===== src/rtl/dram_cache_pkg.sv =====
// rtl/dram_cache_pkg.sv - shared types and field layout for the DRAM-cache tag comparator
//
// Purpose: state encoding for tag_compare_wb, the default widths of the cache
//          configuration, and the bit positions of the metadata fields in
//          the R-channel beat and of the WR flag in a tag-FIFO entry.
// Ports:   none (package).
package dram_cache_pkg;

   typedef enum logic [2:0] {
      IDLE  = 3'd0,
      RHIT  = 3'd1,
      RMISS = 3'd2,
      WHIT  = 3'd3,
      WMISS = 3'd4
   } tc_state_e;

   localparam int DC_ADDR_WIDTH   = 16;
   localparam int DC_DATA_WIDTH   = 32;
   localparam int DC_ID_WIDTH     = 4;
   localparam int DC_TID_WIDTH    = 4;
   localparam int DC_INDEX_WIDTH  = 6;
   localparam int DC_OFFSET_WIDTH = 2;
   localparam int DC_TAG_WIDTH    = DC_ADDR_WIDTH - DC_INDEX_WIDTH - DC_OFFSET_WIDTH;
   localparam int DC_TAG_SIZE     = 16;
   localparam int DC_STAT_WIDTH   = 32;

   // Metadata layout {VALID,DIRTY,TAG,BLANK}, positions counted from the
   // metadata LSB; in the R beat the metadata sits above DATA_WIDTH data bits.
   localparam int VALID_BIT = DC_TAG_SIZE - 1;
   localparam int DIRTY_BIT = DC_TAG_SIZE - 2;
   localparam int TAG_MSB   = DC_TAG_SIZE - 3;
   localparam int TAG_LSB   = TAG_MSB - DC_TAG_WIDTH + 1;

   // Tag-FIFO entry is {WR,TID,ADDR}.
   localparam int WR_BIT    = DC_TID_WIDTH + DC_ADDR_WIDTH;

endpackage


===== src/rtl/tag_cmp_stats.sv =====
// rtl/tag_cmp_stats.sv - saturating request-classification counters
//
// Purpose: five saturating counters, one per request class plus victim
//          write-backs. clr zeroes all counters and wins over increments.
// Ports:   clk, rst_n (sync, active low), clr,
//          inc[4:0] = {wb, wmiss, whit, rmiss, rhit} single-cycle pulses,
//          stat_* counter values.
module tag_cmp_stats #(
   parameter int STAT_WIDTH = 32
) (
   input  logic                  clk,
   input  logic                  rst_n,
   input  logic                  clr,
   input  logic [4:0]            inc,
   output logic [STAT_WIDTH-1:0] stat_rhit,
   output logic [STAT_WIDTH-1:0] stat_rmiss,
   output logic [STAT_WIDTH-1:0] stat_whit,
   output logic [STAT_WIDTH-1:0] stat_wmiss,
   output logic [STAT_WIDTH-1:0] stat_wb
);

   logic [STAT_WIDTH-1:0] cnt [5];

   always_ff @(posedge clk) begin
      for (int i = 0; i < 5; i++) begin
         if (!rst_n || clr) begin
            cnt[i] <= '0;
         end else if (inc[i] && (cnt[i] != '1)) begin
            cnt[i] <= cnt[i] + STAT_WIDTH'(1);
         end
      end
   end

   assign stat_rhit  = cnt[0];
   assign stat_rmiss = cnt[1];
   assign stat_whit  = cnt[2];
   assign stat_wmiss = cnt[3];
   assign stat_wb    = cnt[4];

endmodule


===== src/rtl/tag_compare_wb.sv =====
// rtl/tag_compare_wb.sv - DRAM-cache tag comparator with dirty-victim write-back
//
// Purpose: pairs each R beat (metadata + line) with the tag-FIFO request,
//          classifies it as RHIT/RMISS/WHIT/WMISS and issues to ROB, AR,
//          AW+W (dirty victim only) and the fill port. One request in flight.
// Ports:   clk, rst_n; R channel rid_i/rdata_i/rvalid_i/rready_o;
//          tag FIFO (FWFT) tag_fifo_*; write-data buffer (FWFT) wbuffer_*;
//          rob_*, ar_fifo_*, aw_fifo_*, w_fifo_* write ports with afull;
//          fill_valid_o/fill_ready_i/fill_data_o = {DIRTY=1,ADDR,DATA}.
// Config:  TAG_CMP_STATS_EN adds stats_clr_i and stat_{rhit,rmiss,whit,wmiss,wb}_o.
module tag_compare_wb
   import dram_cache_pkg::*;
#(
   parameter int ADDR_WIDTH   = DC_ADDR_WIDTH,
   parameter int DATA_WIDTH   = DC_DATA_WIDTH,
   parameter int ID_WIDTH     = DC_ID_WIDTH,
   parameter int TAG_SIZE     = DC_TAG_SIZE,
   parameter int INDEX_WIDTH  = DC_INDEX_WIDTH,
   parameter int OFFSET_WIDTH = DC_OFFSET_WIDTH,
   parameter int TAG_WIDTH    = ADDR_WIDTH - INDEX_WIDTH - OFFSET_WIDTH,
   parameter int TID_WIDTH    = DC_TID_WIDTH,
   parameter int STAT_WIDTH   = DC_STAT_WIDTH
) (
   input  logic                             clk,
   input  logic                             rst_n,
   input  logic [ID_WIDTH-1:0]              rid_i,
   input  logic [TAG_SIZE+DATA_WIDTH-1:0]   rdata_i,
   input  logic                             rvalid_i,
   output logic                             rready_o,
   input  logic                             tag_fifo_aempty_i,
   output logic                             tag_fifo_rden_o,
   input  logic [TID_WIDTH+ADDR_WIDTH:0]    tag_fifo_data_i,
   input  logic                             wbuffer_aempty_i,
   output logic                             wbuffer_rden_o,
   input  logic [DATA_WIDTH-1:0]            wbuffer_data_i,
   input  logic                             rob_afull_i,
   output logic                             rob_wren_o,
   output logic [TID_WIDTH+DATA_WIDTH-1:0]  rob_data_o,
   input  logic                             ar_fifo_afull_i,
   output logic                             ar_fifo_wren_o,
   output logic [TID_WIDTH+ADDR_WIDTH-1:0]  ar_fifo_data_o,
   input  logic                             aw_fifo_afull_i,
   output logic                             aw_fifo_wren_o,
   output logic [ADDR_WIDTH-1:0]            aw_fifo_data_o,
   input  logic                             w_fifo_afull_i,
   output logic                             w_fifo_wren_o,
   output logic [DATA_WIDTH-1:0]            w_fifo_data_o,
   input  logic                             fill_ready_i,
   output logic                             fill_valid_o,
   output logic [ADDR_WIDTH+DATA_WIDTH:0]   fill_data_o
`ifdef TAG_CMP_STATS_EN
   ,
   input  logic                             stats_clr_i,
   output logic [STAT_WIDTH-1:0]            stat_rhit_o,
   output logic [STAT_WIDTH-1:0]            stat_rmiss_o,
   output logic [STAT_WIDTH-1:0]            stat_whit_o,
   output logic [STAT_WIDTH-1:0]            stat_wmiss_o,
   output logic [STAT_WIDTH-1:0]            stat_wb_o
`endif
);

   // Field positions inside the full R beat for this instance's widths.
   localparam int V_POS   = DATA_WIDTH + TAG_SIZE - 1;
   localparam int D_POS   = DATA_WIDTH + TAG_SIZE - 2;
   localparam int TMSB    = DATA_WIDTH + TAG_SIZE - 3;
   localparam int TLSB    = TMSB - TAG_WIDTH + 1;
   localparam int WR_POS  = TID_WIDTH + ADDR_WIDTH;

   tc_state_e state;
   logic      evict_q, ar_done, wb_done, fill_done;

   logic                    req_wr, hit, evict, accept;
   logic [TID_WIDTH-1:0]    req_tid;
   logic [ADDR_WIDTH-1:0]   req_addr;
   logic [TAG_WIDTH-1:0]    meta_tag;
   logic [INDEX_WIDTH-1:0]  req_index;
   logic                    wb_fire, fill_fire, ar_ok, wb_ok, fill_ok;
   logic [4:0]              stat_inc;
   logic                    unused_bits;

   assign req_wr    = tag_fifo_data_i[WR_POS];
   assign req_tid   = tag_fifo_data_i[ADDR_WIDTH +: TID_WIDTH];
   assign req_addr  = tag_fifo_data_i[ADDR_WIDTH-1:0];
   assign req_index = req_addr[OFFSET_WIDTH +: INDEX_WIDTH];
   assign meta_tag  = rdata_i[TMSB:TLSB];

   assign hit   = rdata_i[V_POS] && (req_addr[ADDR_WIDTH-1 -: TAG_WIDTH] == meta_tag);
   assign evict = !hit && rdata_i[V_POS] && rdata_i[D_POS];

   // A write needs its data in the wbuffer before anything is popped.
   assign accept = rst_n && (state == IDLE) && rvalid_i && !tag_fifo_aempty_i &&
                   (!req_wr || !wbuffer_aempty_i);

   assign rready_o        = accept;
   assign tag_fifo_rden_o = accept;
   assign wbuffer_rden_o  = accept && req_wr;

   // Issue strobes come from registered state and done flags; gating with
   // rst_n keeps a request interrupted by reset from issuing anything.
   assign rob_wren_o     = rst_n && (state == RHIT) && !rob_afull_i;
   assign ar_fifo_wren_o = rst_n && (state == RMISS) && !ar_done && !ar_fifo_afull_i;
   assign wb_fire        = rst_n && ((state == RMISS) || (state == WMISS)) && evict_q &&
                           !wb_done && !aw_fifo_afull_i && !w_fifo_afull_i;
   assign aw_fifo_wren_o = wb_fire;
   assign w_fifo_wren_o  = wb_fire;
   assign fill_valid_o   = rst_n && ((state == WHIT) || (state == WMISS)) && !fill_done;
   assign fill_fire      = fill_valid_o && fill_ready_i;

   assign ar_ok   = ar_done || ar_fifo_wren_o;
   assign wb_ok   = !evict_q || wb_done || wb_fire;
   assign fill_ok = fill_done || fill_fire;

   always_ff @(posedge clk) begin
      if (!rst_n) begin
         state          <= IDLE;
         evict_q        <= 1'b0;
         ar_done        <= 1'b0;
         wb_done        <= 1'b0;
         fill_done      <= 1'b0;
         rob_data_o     <= '0;
         ar_fifo_data_o <= '0;
         aw_fifo_data_o <= '0;
         w_fifo_data_o  <= '0;
         fill_data_o    <= '0;
      end else begin
         case (state)
            IDLE: begin
               if (accept) begin
                  rob_data_o     <= {req_tid, rdata_i[DATA_WIDTH-1:0]};
                  ar_fifo_data_o <= {req_tid, req_addr};
                  aw_fifo_data_o <= {meta_tag, req_index, {OFFSET_WIDTH{1'b0}}};
                  w_fifo_data_o  <= rdata_i[DATA_WIDTH-1:0];
                  fill_data_o    <= {1'b1, req_addr, wbuffer_data_i};
                  evict_q        <= evict;
                  ar_done        <= 1'b0;
                  wb_done        <= 1'b0;
                  fill_done      <= 1'b0;
                  state          <= req_wr ? (hit ? WHIT : WMISS) : (hit ? RHIT : RMISS);
               end
            end
            RHIT: begin
               if (rob_wren_o) state <= IDLE;
            end
            RMISS: begin
               ar_done <= ar_ok;
               wb_done <= wb_done || wb_fire;
               if (ar_ok && wb_ok) state <= IDLE;
            end
            WHIT: begin
               if (fill_fire) state <= IDLE;
            end
            WMISS: begin
               fill_done <= fill_ok;
               wb_done   <= wb_done || wb_fire;
               if (fill_ok && wb_ok) state <= IDLE;
            end
            default: state <= IDLE;
         endcase
      end
   end

   assign stat_inc = {wb_fire,
                      accept && req_wr && !hit,
                      accept && req_wr && hit,
                      accept && !req_wr && !hit,
                      accept && !req_wr && hit};

`ifdef TAG_CMP_STATS_EN
   tag_cmp_stats #(.STAT_WIDTH(STAT_WIDTH)) u_stats (
      .clk        (clk),
      .rst_n      (rst_n),
      .clr        (stats_clr_i),
      .inc        (stat_inc),
      .stat_rhit  (stat_rhit_o),
      .stat_rmiss (stat_rmiss_o),
      .stat_whit  (stat_whit_o),
      .stat_wmiss (stat_wmiss_o),
      .stat_wb    (stat_wb_o)
   );
   assign unused_bits = ^{rid_i, rdata_i[TLSB-1:DATA_WIDTH]};
`else
   assign unused_bits = ^{rid_i, rdata_i[TLSB-1:DATA_WIDTH], stat_inc};
`endif

endmodule

===== config.mk =====
export PLATFORM = asap7
export DESIGN_NAME = tag_compare_wb
export DESIGN_NICKNAME = d
export VERILOG_FILES = /design/src/rtl/dram_cache_pkg.sv /design/src/rtl/tag_cmp_stats.sv /design/src/rtl/tag_compare_wb.sv
export SDC_FILE = /design/constraint.sdc
export NUM_CORES = 1
export LEC_CHECK = 0
export BUFFER_PORTS_ARGS = -buffer_cell BUFx2_ASAP7_75t_R
export CAP_MARGIN = 20
export CORE_MARGIN = 1.5
export CORE_UTILIZATION = 51
export CORNER = BC
export DETAILED_ROUTE_END_ITERATION = 6
export PLACE_DENSITY = 0.88
export SYNTH_ARGS = -nofsm -noshare
export SYNTH_HDL_FRONTEND = slang
export SYNTH_SLANG_ARGS = --single-unit
export TNS_END_PERCENT = 20

===== constraint.sdc =====
# times in ps, capacitances in fF
create_clock -name clk -period 620 [get_ports clk]
set_input_delay 155 -clock clk [delete_from_list [all_inputs] [get_ports clk]]
set_output_delay 155 -clock clk [all_outputs]
set_load 5 [all_outputs]

==> results of run 1 <==
==> state kept, by name, indices dropped and copies added (netlist names) <==
| name | cells |
|---|---|
| state | 3 |
| aw_fifo_data_o | 8 |
| evict_q | 1 |
| wb_done | 1 |
| fill_data_o | 33 |
| rob_data_o | 36 |
| fill_done | 1 |
| ar_done | 1 |
| ar_fifo_data_o | 16 |
==> cell usage after synthesis (all sizes together) <==
library cell,n,area [um^2]
INV,114,5.03
DFFHQN,100,29.2
AND3,98,8.57
AO21,96,9.10
BUF,96,8.54
AND2,5,0.437
XOR2,5,0.802
NAND2,4,0.350
NOR2,4,0.350
AO221,3,0.437
OA211,3,0.350
OA21,3,0.306
AND4,2,0.204
AND5,2,0.233
AO32,2,0.233
OR2,2,0.175
OR3,2,0.175
XNOR2,2,0.321
AO22,1,0.131
AOI211,1,0.175
AOI21,1,0.117
AOI221,1,0.204
OAI21,1,0.117
OAI22,1,0.146
OR4,1,0.102
OR5,1,0.117
TIELO,1,0.0437
==> layer usage <==
metal	up-vias	routed length, um	global-route usage (%)
M2	2652	585	18.7
M5	2	152	5.60
M7	-	0	0
M1	2055	-	-
M6	0	0	0
M4	147	252	6.01
M3	459	709	17.0
==> final timing paths <==
path / depth (start not counted) / slack, ps / endpoint / start
setup reg to reg: 6 / 294 / fill_done$_SDFFE_PN0P_ / state[1]$_SDFFE_PN0P_
setup / recovery: 8 / 91 / wbuffer_rden_o / rst_n
hold reg to reg: 2 / 46 / fill_data_o[48]$_SDFFE_PN0P_ / fill_data_o[48]$_SDFFE_PN0P_
hold / removal: 2 / 46 / fill_data_o[48]$_SDFFE_PN0P_ / fill_data_o[48]$_SDFFE_PN0P_
==> final cells by class <==
class	count	area, um^2
Fill cell	629	44.7
Sequential cell	100	29.2
Multi-Input combinational cell	241	23.2
Timing Repair Buffer	266	19.4
Inverter	114	5.03
Tap cell	82	2.39
Clock buffer	14	1.49
Tie cell	2	0.0875
Clock inverter	1	0.0729
==> stage by stage <==
step | std cells | setup WS [ps] | instance area, um^2 | hold WS, ps
floorplan | 553 | 169 | 66.0 | 47.2
global placement | 805 | 92.6 | 79.3 | 44.7
detailed placement | 805 | 89.0 | 79.3 | 45.7
CTS | 820 | 88.8 | 80.8 | 46.2
global route | 820 | 78.2 | 80.8 | 47.7
finish | 820 | 91.0 | 80.8 | 46.2
==> cell families (layout without fill, tap and decap cells) <==
family	Yosys count	in the layout	synth area share [%]
XOR/XNOR	7	7	1.70
AO/OA/AOI/OAI	113	113	17.2
AND/OR/NAND/NOR	121	121	16.3
buffers and inverters	210	395	20.6
flip-flops	100	100	44.2
other	1	2	0.0663
==> critical path, delay by kind of cell <==
family	cells	cell delay, ps
compound gates	1	21
buf+inv	4	106
simple gates	3	80
==> power by group <==
group / internal (W) / switching (W)
clock network: 0.0000565 / 0.0000770
registers: 0.000262 / 0.00000484
logic: 0.0000521 / 0.0000757
==> impl_results.md, run 1 <==
* Final estimated routing congestion in global placement at 0.561
* Starting utilization of the core area at 52.5%
* DRC at 0
* Area growth syn-to-layout at 22.6%
* Worst Setup End Kind: output pin
* Routed via count divided by cell count at 6.48
* Std cell rows at 41
* Global route total overflow at 0
* Most frequent cells in the layout: 266 x BUFx2_ASAP7_75t_R, 112 x INVx1_ASAP7_75t_R, 100 x DFFHQNx1_ASAP7_75t_R
* Path class of the lowest-slack min-delay path: register to register
* Core ar. at 126 um^2
* Clock tree sinks at 100
* Routed via count at 5315
* Cell count after synthesis at 552
* Static leakage at 53.6 nW
* Total track usage at 9.51%
* Most common cell after layout, fill and taps aside: BUFx2_ASAP7_75t_R
* Clock tree buffer depth at 2
* X dimension of the die at 14.4 um
* Largest vdd supply drop at 2240 uV
* Die outline area at 206 um^2
* Number of nets in the layout at 849
* Arrival time reported for the critical path endpoint at 374 ps
* Clock-pin transition on the worst setup and hold timing paths at 22 ps
* Fraction of layout instances using a drive strength above 1 at 47.6%
* Average routed wire per standard cell at 2.07 um
* Die Height at 14.4 um
* Clock tree from TritonCTS: done
* Post-detailed-route count of antenna-violating nets at 0
* Top achievable clock speed at 1890 MHz
* Final wirelength at 1700 um
* Number of synthesized register bits at 100
* Quantity of I/O buffers inserted on ports at 263
* Detailed router's first-iteration violation count at 118
* Number of primary I/O pins at 276
* Sequential-to-total area share from yosys stat at 44.2%
* Required time of the worst setup path at 465 ps
* Share of the core filled with cells in the final layout at 64.4%
* Crit path max fanout at 53
* Count of distinct cell types in the synthesized netlist at 34
* Max-cap viol count at 0
* Most frequent CP cell: BUFx2_ASAP7_75t_R
* Number of H-tree branching levels at 3
* Master of the slowest instance on the critical path: INVx3_ASAP7_75t_R
* Number of optimization iterations in the first detailed-route pass at 4
* Combined area of all synthesized cells at 65.9 um^2
* Number of resized instances in the post-cts repair step at 0
* Mean instance size in the synthesized netlist at 0.119 um^2
* Number of hold buffers added after CTS at 0
* Design Power at 0.000528 W
* Largest net degree at the start of global routing at 86
* Clk Tree Root Cell: BUFx4_ASAP7_75t_R
* Startpoint types: primary input
* Worst Setup Path Type: primary input to output pin
* CP peak stage delay at 39 ps
* Cell Pwr Density at 6530 nW/um^2
* Actual transition at the worst max-transition pin at 269 ps
* Setup violation total in the final timing report at 0
* Synthesis warning total at 1
* Via count of the first global-routing pass at 5007
* Final antenna diode count at 0
* Cell Chain, Critical Path: BUFx2, INVx2, OR3x1, AO21x1, OR2x2, INVx3, AND2x2, BUFx2
* Final Slew Violations at 0
* Number of buffers added by the clock tree synthesis step at 9
* Fin Clk Skew at 3.29 ps
* RSZ-0062 raised after global routing: no
* First-pass GRT wire length at 2550 um
* Clock insertion delay at the later pin of the skew report at 49 ps
* Post-CTS setup buffer count at 0
* Final number of hold-violating endpoints at 0
* Outcome: completed
* Max-Slew Margin vs Limit at 15.9%
* Setup TNS at 0 ps
* Post-route fraction of the period consumed by the critical path at 85.3%
* Sum of net half-perimeters after detailed placement at 1330 um
* Shortest clock period the worst path allows after layout at 529 ps
Note: power is estimated with default switching activity, not from simulation.
==> run 2, diff against run 1 <==
Settings changed: CELL_PAD_IN_SITES_DETAIL_PLACEMENT set to 0, CELL_PAD_IN_SITES_GLOBAL_PLACEMENT set to 1, CORE_UTILIZATION 51 to 34, PLACE_DENSITY 0.88 to not set, PLACE_DENSITY_LB_ADDON set to 0.1, SKIP_CTS_REPAIR_TIMING set to 1.
Clock period 620 ps to 490 ps, I/O delays scaled along.
==> impl_results.md, run 2 (synthesized netlist as in run 1, its figures left out) <==
* First-pass GRT wire length at 2630 um (+3.4%)
* Worst setup timing slack at the placement stage at 102 ps (+13.2 ps)
* Clk Tree Root Cell: BUFx4_ASAP7_75t_R
* X dimension of the die at 16.9 um (+18%)
* Flop-to-flop setup slack at 179 ps (-115 ps)
* Clock tree sinks at 100 (unchanged)
* Biggest regs: rob_data_o x36, fill_data_o x33, ar_fifo_data_o x16
* Static leakage at 54.1 nW (+0.85%)
* Number of primary I/O pins at 276 (unchanged)
* Arrival time reported for the critical path endpoint at 257 ps (-117 ps)
* Violated checks: slew limit
* Most frequent cells in the layout: 263 x BUFx2_ASAP7_75t_R, 112 x INVx1_ASAP7_75t_R, 100 x DFFHQNx1_ASAP7_75t_R
* Routed via count divided by cell count at 6.16 (-4.9%)
* Clock tree from TritonCTS: done
* Die outline area at 286 um^2 (+39%)
* Fraction of layout instances using a drive strength above 1 at 47.8% (+0.21 points)
* Final estimated routing congestion in global placement at 0.540 (-3.8%)
* Average routed wire per standard cell at 2.13 um (+2.7%)
* Most common cell after layout, fill and taps aside: BUFx2_ASAP7_75t_R
* Number of optimization iterations in the first detailed-route pass at 4 (unchanged)
* Setup TNS at 0 ps (unchanged)
* DRC at 0 (unchanged)
* Instance count after placement with tap cells included at 827 (+2.7%)
* Number of nets in the layout at 851 (+0.24%)
* Register area at 29.2 um^2 (unchanged)
* Clock insertion delay at the later pin of the skew report at 51 ps (+3 ps)
* Max-cap viol count at 0 (unchanged)
* RSZ-0062 raised after global routing: no
* Area growth syn-to-layout at 25.3%
* Path class of the lowest-slack min-delay path: register to register
* Std cell rows at 51 (+24%)
* Largest register FFs at 36 (unchanged)
* Routed via count at 5194 (-2.3%)
* Cell family with most CP delay: simple AND/OR/NAND/NOR gates
* Largest net degree at the start of global routing at 96 (+12%)
* Most frequent CP cell: BUFx2_ASAP7_75t_R
* Cell Chain, Critical Path: BUFx2, INVx2, OR3x1, AO21x1, OR2x2, INVx3, AND2x2, BUFx2
* Die Height at 16.9 um (+18%)
* Total track usage at 7.36% (-2.2 points)
* Shortest clock period the worst path allows after layout at 380 ps
* Fin Clk Skew at 3.87 ps (+0.587 ps)
* Cell Pwr Density at 8270 nW/um^2 (+27%)
* Clock tree buffer depth at 2 (unchanged)
* Setup WS post-layout at 110 ps (+19.4 ps)
* Crit path max fanout at 11 (-79%)
* Count of cells along the worst hold path at 2 (unchanged)
* Global route total overflow at 0 (unchanged)
* Capture point of the worst reg-to-reg path: fill_data_o[4]$_SDFFE_PN0P_
* Number of H-tree branching levels at 3 (unchanged)
* Top achievable clock speed at 2630 MHz
* Post-detailed-route count of antenna-violating nets at 0 (unchanged)
* Non-filler cells, final at 843 (+2.8%)
* Fill cell count at 1035 (+65%)
* Sum of net half-perimeters after detailed placement at 1360 um (+2.1%)
* Startpoint types: primary input
* Worst Setup End Kind: output pin
* Max-Slew Margin vs Limit at -2.03% (-18 points)
* Multi-input gate area in the final layout at 23.2 um^2 (unchanged)
* Reg with most FFs: rob_data_o
* Largest vdd supply drop at 2440 uV (+9.0%)
* Core ar. at 191 um^2 (+52%)
* Count of buffer and inverter cells on the critical path at 4 (unchanged)
* Startpoint of the lowest-slack hold path: fill_data_o[48]$_SDFFE_PN0P_
* Via count of the first global-routing pass at 5029 (+0.44%)
* Final Slew Violations at 22 (+22)
* Starting utilization of the core area at 34.5% (-18 points)
* Master of the slowest instance on the critical path: OR2x2_ASAP7_75t_R
* Worst Setup Path Type: primary input to output pin
* Clock-pin transition on the worst setup and hold timing paths at 25 ps (+3 ps)
* Setup violation total in the final timing report at 0 (unchanged)
* Source of the worst register-to-register timing path: state[1]$_SDFFE_PN0P_
* Final wirelength at 1800 um (+5.6%)
* Actual transition at the worst max-transition pin at 326 ps (+57.4 ps)
* FF-to-FF path depth at 6 (unchanged)
* Design Power at 0.000683 W (+29%)
* Quantity of I/O buffers inserted on ports at 263 (unchanged)
* Outcome: complete, but fails checks
* Detailed router's first-iteration violation count at 120 (+1.7%)
* Destination of the worst hold path: fill_data_o[48]$_SDFFE_PN0P_
* Final number of hold-violating endpoints at 0 (unchanged)
* Number of buffers added by the clock tree synthesis step at 9 (unchanged)
* CP peak stage delay at 23 ps (-16 ps)
* Post-route fraction of the period consumed by the critical path at 77.5%
* Final antenna diode count at 0 (unchanged)
* Required time of the worst setup path at 368 ps (-98 ps)
run 2: cell types whose count changed in the layout (fill, tap and decap cells not counted), sizes merged:
| cell | previous run | this run |
|---|---|---|
| INV | 115 | 117 |
| BUF | 280 | 277 |
| CKINVDC | 0 | 4 |
run 2: cell type report:
cell class / count / share of cell area, %
Sequential cell: 100 / 35.3
Multi-Input combinational cell: 241 / 28.0
Timing Repair Buffer: 268 / 23.8
Inverter: 114 / 6.09
Tap cell: 102 / 3.60
Clock inverter: 7 / 1.99
Clock buffer: 9 / 1.11
Tie cell: 2 / 0.106
run 2: per-layer routing:
metal	part of all wire [%]	up-vias	wire [um]	track usage, %
M7	0	-	0	0
M6	0	0	0	0
M5	10	4	185	4.57
M4	12	166	224	4.40
M3	40	383	720	12.5
M2	37	2581	665	15.2
M1	-	2060	-	-
run 2: metrics by stage:
step | hold WS [ps] | util, % | area (um^2)
after global routing | 48.9 | 43.2 | 82.6
after CTS | 46.7 | 43.2 | 82.6
after detailed placement | 45.5 | 41.9 | 80.1
final | 46.7 | 43.2 | 82.6
after global placement | 45.2 | 41.9 | 80.1
after floorplan | 47.2 | - | 66.0
run 2: worst max-delay path by stage:
stage                      from             end  slack, ps  cells after the start
after CTS                 rst_n  aw_fifo_wren_o        102                      5
after global routing      rst_n  aw_fifo_wren_o        104                      5
after floorplan           rst_n  wbuffer_rden_o        104                      9
final                     rst_n  wbuffer_rden_o        110                      8
after detailed placement  rst_n  aw_fifo_wren_o        102                      5
after global placement    rst_n   w_fifo_wren_o        104                      5
run 2: report_power, final:
group	leakage (nW)	total, W	switching, W	internal, W
logic	36.3	0.000162	0.0000954	0.0000663
clock network	1.35	0.000185	0.000126	0.0000588
registers	16.4	0.000337	0.00000602	0.000331
total	54.1	0.000683	0.000227	0.000456
run 2: worst register-to-register path: stages (launching register included):
cell and delay (ps):
DFFHQNx1_ASAP7_75t_R 67, AND3x1_ASAP7_75t_R 35, INVx1_ASAP7_75t_R 8, OR2x2_ASAP7_75t_R 21, BUFx6f_ASAP7_75t_R 20, AND3x1_ASAP7_75t_R 145
AO21x1_ASAP7_75t_R 17
==> run 3, diff against run 2 <==
Settings changed: CORE_UTILIZATION 34 to 31.
Clock period 490 ps to 340 ps, I/O delays scaled along.
==> impl_results.md, run 3 (synthesized netlist as in run 1, its figures left out) <==
* Logic pwr share at 24.4% (+0.7 points)
* Area after detailed placement at 80.2 um^2 (+0.22%)
* Net switching share of the total power at 32.0% (-1.3 points)
* Clock insertion delay at the later pin of the skew report at 50 ps (-2 ps)
* Clock-pin transition on the worst setup and hold timing paths at 25 ps (about the same)
* Std cell rows at 53 (+3.9%)
* Largest register FFs at 36 (unchanged)
* Final wirelength at 1850 um (+2.9%)
* Instance count after placement with tap cells included at 831 (+0.48%)
* Number of optimization iterations in the first detailed-route pass at 3 (-1)
* Startpoint types: primary input
* Biggest regs: rob_data_o x36, fill_data_o x33, ar_fifo_data_o x16
* Starting utilization of the core area at 31.7% (-2.8 points)
* Setup violation total in the final timing report at 0 (unchanged)
* Number of primary I/O pins at 276 (unchanged)
* Cell Pwr Density at 11700 nW/um^2 (+42%)
* Reg with most FFs: rob_data_o
* Routed via count at 5200 (+0.12%)
* Final antenna diode count at 0 (unchanged)
* Detailed router's first-iteration violation count at 122 (+1.7%)
* Internal power at 0.000654 W (+43%)
* Cell Chain, Critical Path: BUFx2, INVx2, OR3x1, AO21x1, OR2x2, INVx3, AND2x2, BUFx2
* Max-cap viol count at 0 (unchanged)
* Clock tree sinks at 100 (unchanged)
* X dimension of the die at 17.6 um (+3.9%)
* Shortest clock period the worst path allows after layout at 318 ps
* Setup TNS at 0 ps (unchanged)
* Static leakage at 53.9 nW (-0.31%)
* Area growth syn-to-layout at 24.3%
* Number of buffers added by the clock tree synthesis step at 9 (unchanged)
* Worst Setup End Kind: output pin
* Max-Slew Margin vs Limit at 46.0% (+48 points)
* Register area at 29.2 um^2 (unchanged)
* Switching component of the power at 0.000307 W (+35%)
* Sum of net half-perimeters after detailed placement at 1390 um (+2.1%)
* Global route total overflow at 0 (unchanged)
* Fill cell count at 1091 (+5.4%)
* Via count of the first global-routing pass at 4970 (-1.2%)
* Final estimated routing congestion in global placement at 0.538 (-0.30%)
* Quantity of I/O buffers inserted on ports at 263 (unchanged)
* Final number of hold-violating endpoints at 0 (unchanged)
* Fin area at 81.9 um^2 (-0.86%)
* RSZ-0062 raised after global routing: no
* Master of the slowest instance on the critical path: OR2x2_ASAP7_75t_R
* Share of the core filled with cells in the final layout at 39.4% (-3.8 points)
* Actual transition at the worst max-transition pin at 173 ps (-154 ps)
* Final Slew Violations at 0 (-100%)
* Outcome: completed
* Die Height at 17.6 um (+3.9%)
* Fin Clk Skew at 3.83 ps (-0.0470 ps)
* Fraction of layout instances using a drive strength above 1 at 47.7% (-0.071 points)
* DRC at 0 (unchanged)
* Largest vdd supply drop at 2780 uV (+14%)
* Worst setup timing slack at the placement stage at 21.7 ps (-80.4 ps)
* Total track usage at 7.00% (-0.36 points)
* Clock tree buffer depth at 2 (unchanged)
* Clk Tree Root Cell: BUFx4_ASAP7_75t_R
* Post-route fraction of the period consumed by the critical path at 93.5%
* First-pass GRT wire length at 2700 um (+2.4%)
* Largest net degree at the start of global routing at 96 (unchanged)
* Average routed wire per standard cell at 2.18 um (+2.5%)
* Clock tree from TritonCTS: done
* Setup WS post-layout at 22.0 ps (-88.3 ps)
* Worst Setup Path Type: primary input to output pin
* Most common cell after layout, fill and taps aside: BUFx2_ASAP7_75t_R
* Arrival time reported for the critical path endpoint at 233 ps (-24 ps)
* Number of H-tree branching levels at 3 (unchanged)
* Most frequent CP cell: BUFx2_ASAP7_75t_R
* Post-detailed-route count of antenna-violating nets at 0 (unchanged)
* Core ar. at 208 um^2 (+8.8%)
* Clock Power Share at 25.1% (-1.9 points)
* Non-filler cells, final at 846 (+0.36%)
* CP peak stage delay at 23 ps (about the same)
* Multi-input gate area in the final layout at 23.2 um^2 (unchanged)
* Number of nets in the layout at 851 (unchanged)
* Most frequent cells in the layout: 263 x BUFx2_ASAP7_75t_R, 112 x INVx1_ASAP7_75t_R, 100 x DFFHQNx1_ASAP7_75t_R
* Die outline area at 309 um^2 (+7.9%)
* Top achievable clock speed at 3140 MHz
* Crit path max fanout at 12 (+1)
* Required time of the worst setup path at 255 ps (-112 ps)
* Reg power frac at 50.5% (+1.2 points)
* Routed via count divided by cell count at 6.15 (-0.24%)
* Path class of the lowest-slack min-delay path: primary input to register
[run 3: cell types whose count changed in the layout (fill, tap and decap cells not counted)]
cell	delta
BUFx4f_ASAP7_75t_R	+1
INVx6_ASAP7_75t_R	-2
BUFx3_ASAP7_75t_R	-1
CKINVDCx6p67_ASAP7_75t_R	-2
BUFx6f_ASAP7_75t_R	+1
CKINVDCx5p33_ASAP7_75t_R	-1
INVx3_ASAP7_75t_R	+2
INVx5_ASAP7_75t_R	+1
[run 3: critical path: cells and delay by family]
family                 cells  cell delay [ps]
AO/OA/AOI/OAI              1               21
buffers and inverters      4               63
AND/OR/NAND/NOR            3               60
[run 3: stage by stage]
step           total power (W)  hold WS [ps]
2_1_floorplan         0.000680          47.2
4_1_cts               0.000970          43.5
3_3_place_gp          0.000738          44.8
5_1_grt               0.000991          40.5
6_report              0.000961          45.0
3_5_place_dp          0.000739          44.7
[run 3: power groups by stage]
stage	clock network [W]	registers [W]	logic (W)
detailed placement	0	0.000503	0.000236
global placement	0	0.000503	0.000235
CTS	0.000248	0.000485	0.000236
finish	0.000241	0.000485	0.000234
global route	0.000260	0.000487	0.000244
floorplan	0	0.000501	0.000179
[run 3: final timing paths]
check,start,endpoint,slack (ps),depth (start not counted)
max,rst_n,wbuffer_rden_o,22,8
min,wbuffer_data_i[28],fill_data_o[28]$_SDFFE_PN0P_,45,2
min reg2reg,fill_data_o[48]$_SDFFE_PN0P_,fill_data_o[48]$_SDFFE_PN0P_,45,2
max reg2reg,state[1]$_SDFFE_PN0P_,rob_data_o[11]$_SDFFE_PN0P_,84,6
[run 3: layout make-up]
class | count | share of cell area (%)
clock buffers | 10 | 1.26
clock inverters | 5 | 0.783
inverters | 114 | 6.14
multi-input cells | 241 | 28.3
flip-flops and latches | 100 | 35.6
well taps | 106 | 3.77
tie cells | 2 | 0.107
repair buffers | 268 | 24.1
[run 3: metal layers]
layer / wire length [um] / track usage, % / part of all wire (%) / up-vias
M1: - / - / - / 2059
M2: 733 / 15.4 / 40 / 2610
M3: 710 / 11.3 / 38 / 375
M4: 213 / 3.73 / 12 / 156
M5: 190 / 4.66 / 10 / 0
M6: 0 / 0 / 0 / 0
M7: 0 / 0 / 0 / -
